[src/rtl/sample_dac_out_if.sv]
// sample_dac_out_if: sample stream in, 1-bit audio and status out for the DAC output stage.
interface sample_dac_out_if #(parameter int WAVE_BITS = 8);
   logic signed [WAVE_BITS-1:0] sample_in;
   logic                        sample_valid;
   logic                        mode;
   logic                        clear_flags;
   logic                        dac_out;
   logic                        frame_start;
   logic                        overrun;
   modport master (output sample_in, sample_valid, mode, clear_flags,
                   input  dac_out, frame_start, overrun);
   modport slave  (input  sample_in, sample_valid, mode, clear_flags,
                   output dac_out, frame_start, overrun);
endinterface

[src/rtl/sample_dac_out.sv]
// sample_dac_out: turns signed synth samples into a 1-bit PWM or first-order sigma-delta stream.
// Samples land in hold; a new frame begins every 2^WAVE_BITS cycles, when active and the mode latch update.
module sample_dac_out #(parameter int WAVE_BITS = 8) (
   input  logic            clk,
   input  logic            reset,
   sample_dac_out_if.slave bus
);
   localparam logic [WAVE_BITS-1:0] MID = {1'b1, {(WAVE_BITS-1){1'b0}}};
   logic [WAVE_BITS-1:0] r_cnt, r_hold, r_active, r_acc, w_u;
   logic [WAVE_BITS:0]   w_sum;
   logic                 r_mode, r_pending, r_overrun, r_dac, w_load;
   assign w_u   = {~bus.sample_in[WAVE_BITS-1], bus.sample_in[WAVE_BITS-2:0]};
   assign w_load = &r_cnt;
   assign w_sum = {1'b0, r_acc} + {1'b0, r_hold};
   always_ff @(posedge clk) begin
      if (reset) begin
         r_cnt     <= '0;
         r_hold    <= MID;
         r_active  <= MID;
         r_acc     <= '0;
         r_mode    <= 1'b0;
         r_pending <= 1'b0;
         r_overrun <= 1'b0;
         r_dac     <= 1'b0;
      end else begin
         r_cnt     <= r_cnt + WAVE_BITS'(1);
         r_dac     <= r_mode ? w_sum[WAVE_BITS] : (r_cnt < r_active);
         // a sample arriving on the frame-load cycle is consumed at once, so it never overruns
         r_overrun <= (bus.sample_valid & r_pending & ~w_load) | (r_overrun & ~bus.clear_flags);
         if (bus.sample_valid) r_hold <= w_u;
         if (r_mode) r_acc <= w_sum[WAVE_BITS-1:0];
         if (w_load) begin
            r_active  <= bus.sample_valid ? w_u : r_hold;
            r_mode    <= bus.mode;
            r_pending <= 1'b0;
            if (bus.mode != r_mode) r_acc <= '0;
         end else if (bus.sample_valid) begin
            r_pending <= 1'b1;
         end
      end
   end
   assign bus.dac_out     = r_dac;
   assign bus.frame_start = (r_cnt == '0);
   assign bus.overrun     = r_overrun;
endmodule
[src/flat_wrapper.sv]
// flat-port wrapper written by rule: the top's interface ports become plain ports
module sample_dac_out_flat 
#(parameter int WAVE_BITS = 8)
  (clk, reset, bus_sample_in, bus_sample_valid, bus_mode, bus_clear_flags, bus_dac_out, bus_frame_start, bus_overrun);
  sample_dac_out_if #(.WAVE_BITS(WAVE_BITS)) bus_i ();
  input  logic clk;
  input  logic reset;
  input wire logic [$bits(bus_i.sample_in)-1:0] bus_sample_in;
  input wire logic [$bits(bus_i.sample_valid)-1:0] bus_sample_valid;
  input wire logic [$bits(bus_i.mode)-1:0] bus_mode;
  input wire logic [$bits(bus_i.clear_flags)-1:0] bus_clear_flags;
  output wire logic [$bits(bus_i.dac_out)-1:0] bus_dac_out;
  output wire logic [$bits(bus_i.frame_start)-1:0] bus_frame_start;
  output wire logic [$bits(bus_i.overrun)-1:0] bus_overrun;
  assign bus_i.sample_in = bus_sample_in;
  assign bus_i.sample_valid = bus_sample_valid;
  assign bus_i.mode = bus_mode;
  assign bus_i.clear_flags = bus_clear_flags;
  assign bus_dac_out = bus_i.dac_out;
  assign bus_frame_start = bus_i.frame_start;
  assign bus_overrun = bus_i.overrun;
  sample_dac_out #(.WAVE_BITS(WAVE_BITS)) u_core (.clk(clk), .reset(reset), .bus(bus_i));
endmodule
[config.mk]
export PLATFORM = ihp-sg13g2
export DESIGN_NAME = sample_dac_out_flat
export DESIGN_NICKNAME = d
export VERILOG_FILES = /design/src/rtl/sample_dac_out_if.sv /design/src/rtl/sample_dac_out.sv /design/src/flat_wrapper.sv
export SDC_FILE = /design/constraint.sdc
export NUM_CORES = 1
export LEC_CHECK = 0
export ABC_CLOCK_PERIOD_IN_PS = 1800
export BUFFER_PORTS_ARGS = -buffer_cell sg13g2_buf_2
export CORE_ASPECT_RATIO = 1.75
export CORE_MARGIN = 20
export CORE_UTILIZATION = 50
export CTS_CLUSTER_SIZE = 5
export DETAILED_ROUTE_END_ITERATION = 8
export PLACE_DENSITY = 0.75
export SLEW_MARGIN = 25
export SYNTH_ARGS = -nofsm -noshare
export SYNTH_HDL_FRONTEND = slang
export SYNTH_SLANG_ARGS = --single-unit
[constraint.sdc]
create_clock -name clk -period 1.8 [get_ports clk]
set_clock_uncertainty 0.15 [all_clocks]
set_input_delay 0.54 -clock clk [delete_from_list [all_inputs] [get_ports clk]]
set_output_delay 0.54 -clock clk [all_outputs]
set_load 0.05 [all_outputs]
==> results of run 1 <==
[registers in the layout, summed over array words and instances (netlist names)]
register	flops
u_core.bus.dac_out	1
u_core.r_pending	1
u_core.r_mode	1
u_core.r_hold	8
u_core.r_active	8
u_core.r_cnt	8
u_core.r_acc	8
u_core.bus.overrun	1
[stage by stage]
stage	std cells	utilization, %	setup WS [ns]	hold slack (ns)
after global routing	290	61.69	0.08188	0.1623
after floorplan	259	-	0.4067	0.1230
after detailed placement	277	59.42	0.2616	0.1426
after CTS	290	61.69	0.1854	0.1538
final	290	61.69	0.2113	0.1521
after global placement	277	59.42	0.2912	0.1404
[power groups by stage]
stage / logic (W) / registers (W) / clock network [W]
finish: 0.0000852 / 0.00111 / 0.000372
global route: 0.0000959 / 0.00111 / 0.000419
CTS: 0.0000853 / 0.00111 / 0.000390
detailed placement: 0.0000848 / 0.00112 / 0
global placement: 0.0000844 / 0.00112 / 0
floorplan: 0.0000575 / 0.00112 / 0
[layer usage]
layer,track usage (%),vias to the layer above,share of wire (%)
Metal5,0,-,0
Metal3,6.349,35,35
Metal2,15.23,628,61
Metal1,-,877,-
Metal4,0,0,4.4
[cells by family (layout without fill, tap and decap cells)]
| logic type | after synthesis | count (layout) | synth area share, % |
|---|---|---|---|
| AO/OA/AOI/OAI | 46 | 46 | 13.79 |
| XOR/XNOR | 16 | 16 | 6.495 |
| buffers and inverters | 32 | 63 | 5.277 |
| flip-flops | 36 | 36 | 49.32 |
| multiplexers | 9 | 9 | 4.567 |
| other | 1 | 36 | 0.2030 |
| AND/OR/NAND/NOR | 84 | 84 | 20.35 |
[layout by cell type, fill, tap and decap left out]
| master | instances |
|---|---|
| nand3b_1 | 1 |
| buf_4 | 9 |
| nor3_1 | 1 |
| xor2_1 | 7 |
| a221oi_1 | 6 |
| nand2_1 | 23 |
| or3_1 | 2 |
| nor2b_1 | 2 |
| or3_2 | 1 |
| a22oi_1 | 10 |
| mux2_1 | 9 |
| nor4_2 | 1 |
| or2_1 | 3 |
| nand3_1 | 7 |
| a21oi_1 | 10 |
| and3_1 | 1 |
| a21o_1 | 7 |
| o21ai_1 | 13 |
| nor4_1 | 2 |
| inv_1 | 30 |
| nor2_1 | 24 |
| buf_2 | 15 |
| and4_1 | 2 |
| xnor2_1 | 9 |
| dfrbpq_1 | 36 |
| nand4_1 | 2 |
| tiehi | 36 |
| and2_1 | 5 |
| buf_1 | 9 |
| nand2b_1 | 7 |
[critical path, delay by kind of cell, from the launching register on]
kind / cells / cell delay [ns]
AND/OR/NAND/NOR: 2 / 0.31
flip-flops: 1 / 0.23
buffers and inverters: 1 / 0.14
[worst min path at each step]
stage,end,cells past startpoint
floorplan,u_core.r_active[0],2
global placement,u_core.r_active[3],2
detailed placement,u_core.r_active[3],2
CTS,u_core.r_active[3],2
global route,u_core.r_active[3],2
finish,u_core.r_active[3],2
[layout make-up]
class,count,area (sq um),area share (%)
clock inverters,4,21.77,0.5263
clock buffers,9,130.6,3.158
inverters,26,141.5,3.421
multi-input cells,155,1617,39.08
flip-flops and latches,36,1764,42.63
tie cells,36,261.3,6.316
repair buffers,24,201.4,4.868
==> run summary, run 1 <==
crit-path max cell delay: 0.23 ns
vias per inst: 5.310
leakage: 170.4 nW
share of post-route cells with drive strength above 1: 8.966%
yosys warns: 1
most common cell in the netlist: dfrbpq_1
Yosys top cell by area: dfrbpq_1
combinational share of power: 5.4%
Worst Tran Pin Value: 0.2753 ns
Die H: 151.9 um
post-DP HPWL: 4232 um
Metal3 Wirelength: 1854 um
Critical Path Source Type: flop
Setup CP Type: reg2out
# fillers: 390
fin area: 4137 sq um
n_taps: 0
Seq/Total Area, Yosys: 49.32%
starting density of the core: 53.33%
max_cap viols: 0
Crit path required time: 1.11 ns
fmax: 629.5 MHz
latest clock arrival within the worst-skew pair: 0.22 ns
Clk network pwr share: 23.8%
via count: 1540
drt drc: 0
wire length on Metal2: 3213 um
RSZ-0062 raised after global routing: false
Reg2Reg Capture Point: u_core.r_acc[0]
final hold viol count: 0
CTS Root Cell: buf_4
total grt overflow: 0
Worst Path Arrival: 0.90 ns
CTS H-tree lvls: 3
Die Footprint: 15780 sq um
post-placement cell area: 3984 sq um
total I/O pin count: 16
final setup fails: 0
crit share post-route: 88.26%
initial antenna violation count: 0
CP max stage cell: dfrbpq_1
fin. max-slew vios: 0
Die Width: 103.9 um
Avg WL per Cell: 18.28 um
status: finished clean
Post-synth top cells: dfrbpq_1 (36), inv_1 (26), nor2_1 (24), nand2_1 (23), o21ai_1 (13)
worst hold path type: reg2reg
Clock Path Buffers: 2
Synth Flop Type: dfrbpq_1
Power Density: 378.6 nW/um^2
flop2flop setup slack: 0.24 ns
max-fanout violation count: 0
Synth Cell Area: 3576 sq um
switching pwr: 0.0002462 W
worst setup path start: u_core.r_cnt[0]
share of the synthesized area in the top cell type: 49.32%
DR WL Metal4: 233 um
Critical Path Sink Type: output pin
largest cells by area after synthesis: dfrbpq_1 (49%), nor2_1 (4.9%), nand2_1 (4.7%)
pin count of the biggest net entering global routing: 9
global-route wire length before repair: 8668 um
Area Growth Syn to Fin: 15.68%
worst setup path endpoint: bus_frame_start
Relative slew margins: 89.02%
row count: 28
GR Util All Layers: 5.119%
Sw Ratio: 15.72%
cells along the critical path: nor4_1 > and2_1 > buf_2
Final Routed Wirelength: 5300 um
vias in the first global route: 1459
Hold Buf Count CTS: 0
clk slew on worst S/H paths: 0.04 ns
post_cts resized: 0
P_int: 0.001320 W
routability cong.: 0.4561
CTS sink count: 36
setup tns final: 0 ns
Final ANT Viol Nets: 0
Post CTS Setup Buffer Count: 0
sequential share of power: 70.8%
drt pass-1 iters: 4
DR iter-0 viols: 87
worst r2r src: u_core.r_cnt[0]
CTS tree: built
final net count: 301
clock period minus worst slack: 1.589 ns
total power: 0.001566 W
CP Max Fanout: 6
R2R depth: 6
Num CTS Buffers: 9
Syn Inst Count: 224
worst vdd ir: 2974 uV
n_diodes: 0
floorplan core area: 6706 sq um
min-delay src: u_core.r_active[3]
syn_area_per_cell: 15.97 sq um
PortBufs: 15
synth unique cells: 29
number of synthesized register bits: 36
Power figures use the tool's default switching activity.
==> run 2, diff against run 1 <==
CORE_UTILIZATION = 45   (was 50)
PLACE_DENSITY = 0.69   (was 0.75)
==> run 2 against run 1 <==
  * Combinational power is 2% higher
  * Worst setup slack better by 0.016 ns
  * Sequential power hardly changed
  * Clock power is 2% higher
  * Critical path type unchanged
  * Critical endpoint unchanged
==> run summary, run 2 (synthesis results as in run 1) <==
status: finished clean
combinational share of power: 5.5%
initial antenna violation count: 0
leakage: 228.2 nW
vias per inst: 5.383
cells along the critical path: nor4_1 > and2_1 > buf_2
worst vdd ir: 7512 uV
row count: 30
floorplan core area: 7620 sq um
n_diodes: 0
CTS Root Cell: buf_4
Hold Buf Count CTS: 0
switching pwr: 0.0002559 W
drt pass-1 iters: 4
P_int: 0.001320 W
Worst Path Arrival: 0.88 ns
Die Width: 107.4 um
clock period minus worst slack: 1.573 ns
max-fanout violation count: 0
worst r2r src: u_core.r_cnt[1]
final core utilization: 54.31%
Sw Ratio: 16.24%
worst hold path type: reg2reg
CTS H-tree lvls: 3
Reg2Reg Capture Point: u_core.r_acc[0]
setup tns final: 0 ns
GR Util All Layers: 5.148%
share of post-route cells with drive strength above 1: 9.310%
global-route wire length before repair: 9108 um
Power Density: 380.8 nW/um^2
total grt overflow: 0
Clk network pwr share: 24.2%
post_cts resized: 0
Crit path required time: 1.11 ns
min-delay src: u_core.bus.overrun
Critical Path Source Type: flop
fin. max-slew vios: 0
worst hold slack: 0.1510 ns
worst hold endpoint: u_core.bus.overrun
fmax: 635.8 MHz
crit-path max cell delay: 0.22 ns
post-DP HPWL: 4484 um
DR iter-0 viols: 79
starting density of the core: 46.93%
final net count: 301
Final Routed Wirelength: 5639 um
via count: 1561
Clock Path Buffers: 2
latest clock arrival within the worst-skew pair: 0.23 ns
final hold viol count: 0
Avg WL per Cell: 19.44 um
sequential share of power: 70.3%
CTS tree: built
Worst Tran Pin Value: 0.3031 ns
final setup fails: 0
Post CTS Setup Buffer Count: 0
PortBufs: 15
hold path cells: 2
R2R depth: 6
Num CTS Buffers: 9
CP Max Fanout: 6
most frequent cells in the layout: dfrbpq_1 (36), tiehi (36), inv_1 (30)
total I/O pin count: 16
flop2flop setup slack: 0.26 ns
clk slew on worst S/H paths: 0.04 ns
pin count of the biggest net entering global routing: 9
drt drc: 0
Die Footprint: 16960 sq um
vias in the first global route: 1527
routability cong.: 0.4531
n_taps: 0
max_cap viols: 0
Final ANT Viol Nets: 0
crit share post-route: 87.38%
RSZ-0062 raised after global routing: false
CTS sink count: 36
Setup CP Type: reg2out
Relative slew margins: 87.91%
CP max stage cell: dfrbpq_1
Area Growth Syn to Fin: 15.73%
Die H: 157.9 um
Critical Path Sink Type: output pin
[run 2: per-layer routing]
layer,up-vias,GRT usage (%),wire length (um)
Metal1,879,-,-
Metal2,657,14.80,3563
Metal3,25,6.739,1955
Metal4,0,0,120
Metal5,-,0,0
[run 2: power groups by stage]
| stage | Sequential (W) | Combinational [W] | Clock [W] |
|---|---|---|---|
| floorplan | 0.00112 | 0.0000575 | 0 |
| global placement | 0.00112 | 0.0000861 | 0 |
| detailed placement | 0.00112 | 0.0000861 | 0 |
| CTS | 0.00111 | 0.0000867 | 0.000395 |
| global route | 0.00111 | 0.0000974 | 0.000425 |
| finish | 0.00111 | 0.0000865 | 0.000381 |
[run 2: layout make-up]
type,count,area [sq um]
Fill cell,460,3482
Sequential cell,36,1764
Clock inverter,4,21.77
Multi-Input combinational cell,155,1617
Timing Repair Buffer,24,203.2
Tie cell,36,261.3
Clock buffer,9,130.6
Inverter,26,141.5
[run 2: how the worst max path moves through the flow]
stage               slack [ns]            endpoint  cells past startpoint             from
finish                    0.23     bus_frame_start                      3  u_core.r_cnt[0]
global route              0.10     u_core.r_acc[0]                      6  u_core.r_cnt[0]
CTS                       0.19     bus_frame_start                      3  u_core.r_cnt[0]
detailed placement        0.24     u_core.r_acc[0]                      6  u_core.r_cnt[1]
global placement          0.26     u_core.r_acc[4]                      5            reset
floorplan                 0.41  u_core.bus.dac_out                      6            reset
[run 2: per-stage QoR]
step           worst slack, ns  cells  area (sq um)  total power, W
3_5_place_dp            0.2448    277          3986        0.001207
6_report                0.2271    290          4139        0.001576
4_1_cts                 0.1915    290          4139        0.001590
5_1_grt                 0.1016    290          4139        0.001631
2_1_floorplan           0.4067    259          3830        0.001179
3_3_place_gp            0.2627    277          3986        0.001206
[run 2: critical path: cells and delay by family, from the launching register on]
kind,cells,cell delay (ns)
flops,1,0.22
buf+inv,1,0.14
simple gates,2,0.29
==> run 3, diff against run 2 <==
ABC_CLOCK_PERIOD_IN_PS = 1600   (was 1800)
clock period = 1.6 ns   (was 1.8 ns; I/O delays follow)
==> run 3 against run 2 <==
  * Non-clock buffer count rose by 6
  * Register-to-register slack got worse by 0.14 ns
  * Total power rose by 13%
  * Sequential share of layout area fell by 0.64 points
==> run summary, run 3 (synthesis results as in run 1) <==
status: finished clean
cells along the critical path: buf_2 > nor4_2 > and2_1 > buf_4
wire length on Metal2: 3552 um
Critical Path Sink Type: output pin
max-fanout violation count: 0
crit share post-route: 95.27%
fin. max-slew vios: 0
PortBufs: 15
n_diodes: 0
Final Routed Wirelength: 5510 um
Metal4 usage: 0.02879%
busiest grt layer: Metal2
Critical Path Source Type: flop
Worst Tran Pin Value: 0.2535 ns
Die H: 157.9 um
post-DP HPWL: 4310 um
CTS H-tree lvls: 3
Place WS: 0.1194 ns
Sw Ratio: 16.23%
Relative slew margins: 89.89%
sequential share of power: 69.9%
Die Width: 107.4 um
P_int: 0.001490 W
row count: 30
starting density of the core: 46.93%
GR Metal2 Demand/Resource: 14.54%
worst vdd ir: 2396 uV
drt drc: 0
Reg2Reg Capture Point: u_core.r_active[0]
Metal3 Wirelength: 1874 um
Hold Buf Count CTS: 0
CTS tree: built
worst r2r src: u_core.r_cnt[2]
CP Max Fanout: 5
worst hold path type: reg2reg
Crit path required time: 0.97 ns
share of post-route cells with drive strength above 1: 10.14%
DR WL Metal4: 84 um
vias per inst: 5.196
flop2flop setup slack: 0.12 ns
Worst Path Arrival: 0.89 ns
n_taps: 0
Metal3 Resource Use GR: 6.407%
final core utilization: 55.14%
Avg WL per Cell: 18.61 um
drt pass-1 iters: 4
GR Util All Layers: 5.003%
final hold viol count: 0
# fillers: 446
hold path cells: 2
Clk network pwr share: 24.1%
DR iter-0 viols: 71
clock period minus worst slack: 1.524 ns
clk slew on worst S/H paths: 0.04 ns
Clock Path Buffers: 2
final net count: 307
initial antenna violation count: 0
pin count of the biggest net entering global routing: 9
via count: 1538
R2R depth: 7
fmax: 656.0 MHz
latest clock arrival within the worst-skew pair: 0.22 ns
total grt overflow: 0
floorplan core area: 7620 sq um
switching pwr: 0.0002887 W
Setup CP Type: reg2out
CP max stage cell: dfrbpq_1
vias in the first global route: 1495
max_cap viols: 0
CTS Root Cell: buf_4
Area Growth Syn to Fin: 17.50%
crit-path max cell delay: 0.19 ns
Power Density: 423.4 nW/um^2
most frequent cells in the layout: dfrbpq_1 (36), tiehi (36), inv_1 (30)
routability cong.: 0.4553
CTS sink count: 36
leakage: 226.6 nW
Die Footprint: 16960 sq um
Num CTS Buffers: 9
min-delay src: u_core.bus.overrun
worst hold endpoint: u_core.bus.overrun
final setup fails: 0
Final ANT Viol Nets: 0
global-route wire length before repair: 8848 um
combinational share of power: 5.9%
total I/O pin count: 16
Final WS setup: 0.07570 ns
run 3: cell types whose count changed in the layout (fill, tap and decap cells not counted):
| cell | previous run | this run |
|---|---|---|
| buf_1 | 8 | 12 |
| nor4_1 | 2 | 1 |
| nor4_2 | 1 | 2 |
| buf_2 | 16 | 17 |
| buf_4 | 9 | 10 |
run 3: layout make-up:
class | instances | area, sq um | share of cell area, %
Tie cell | 36 | 261.3 | 6.218
Timing Repair Buffer | 30 | 255.8 | 6.088
Clock inverter | 4 | 21.77 | 0.5181
Sequential cell | 36 | 1764 | 41.97
Inverter | 26 | 141.5 | 3.368
Clock buffer | 9 | 130.6 | 3.109
Multi-Input combinational cell | 155 | 1628 | 38.73
run 3: what timing repair did:
action | CTS | global route
endpoints found under the hold margin | 0 | 0
pin swaps | 0 | 1
gates resized for setup | 1 | 3
setup buffers | 0 | 1
endpoints found under the setup margin | 1 | 9
run 3: power by group through the flow:
| stage | clock, W | sequential, W | combinational, W |
|---|---|---|---|
| floorplan | 0 | 0.00126 | 0.0000647 |
| global placement | 0 | 0.00126 | 0.000100 |
| detailed placement | 0 | 0.00126 | 0.000101 |
| CTS | 0.000446 | 0.00124 | 0.000103 |
| global route | 0.000484 | 0.00124 | 0.000118 |
| finish | 0.000429 | 0.00124 | 0.000106 |
run 3: worst max-delay path by stage:
| stage | from | end | slack [ns] | cells after the start |
|---|---|---|---|---|
| 2_1_floorplan | reset | u_core.bus.dac_out | 0.27 | 6 |
| 3_3_place_gp | u_core.r_cnt[2] | u_core.r_active[0] | 0.13 | 7 |
| 3_5_place_dp | u_core.r_cnt[2] | u_core.r_active[1] | 0.12 | 7 |
| 4_1_cts | u_core.r_cnt[0] | bus_frame_start | 0.004 | 4 |
| 5_1_grt | u_core.r_cnt[2] | u_core.r_active[1] | -0.003 | 7 |
| 6_report | u_core.r_cnt[1] | bus_frame_start | 0.08 | 4 |
run 3: layer usage:
layer / part of all wire [%] / vias to the layer above
Metal1: - / 890
Metal2: 64 / 631
Metal4: 1.5 / 0
Metal5: 0 / -
Metal3: 34 / 17
run 3: worst max-delay path, delay by kind of cell (launching register included):
| kind | cells | cell delay (ns) |
|---|---|---|
| buffers and inverters | 2 | 0.23 |
| DFF | 1 | 0.19 |
| and+or+nand+nor | 2 | 0.26 |
run 3: through the flow:
stage	power (W)	instances	instance area [sq um]	setup TNS [ns]	hold WS [ns]
after floorplan	0.001326	259	3830	0	0.1230
after global placement	0.001358	282	4023	0	0.1390
after detailed placement	0.001359	282	4023	0	0.1408
after CTS	0.001793	295	4180	0	0.1539
after global routing	0.001847	296	4202	-0.002566	0.1737
final	0.001779	296	4202	0	0.1483
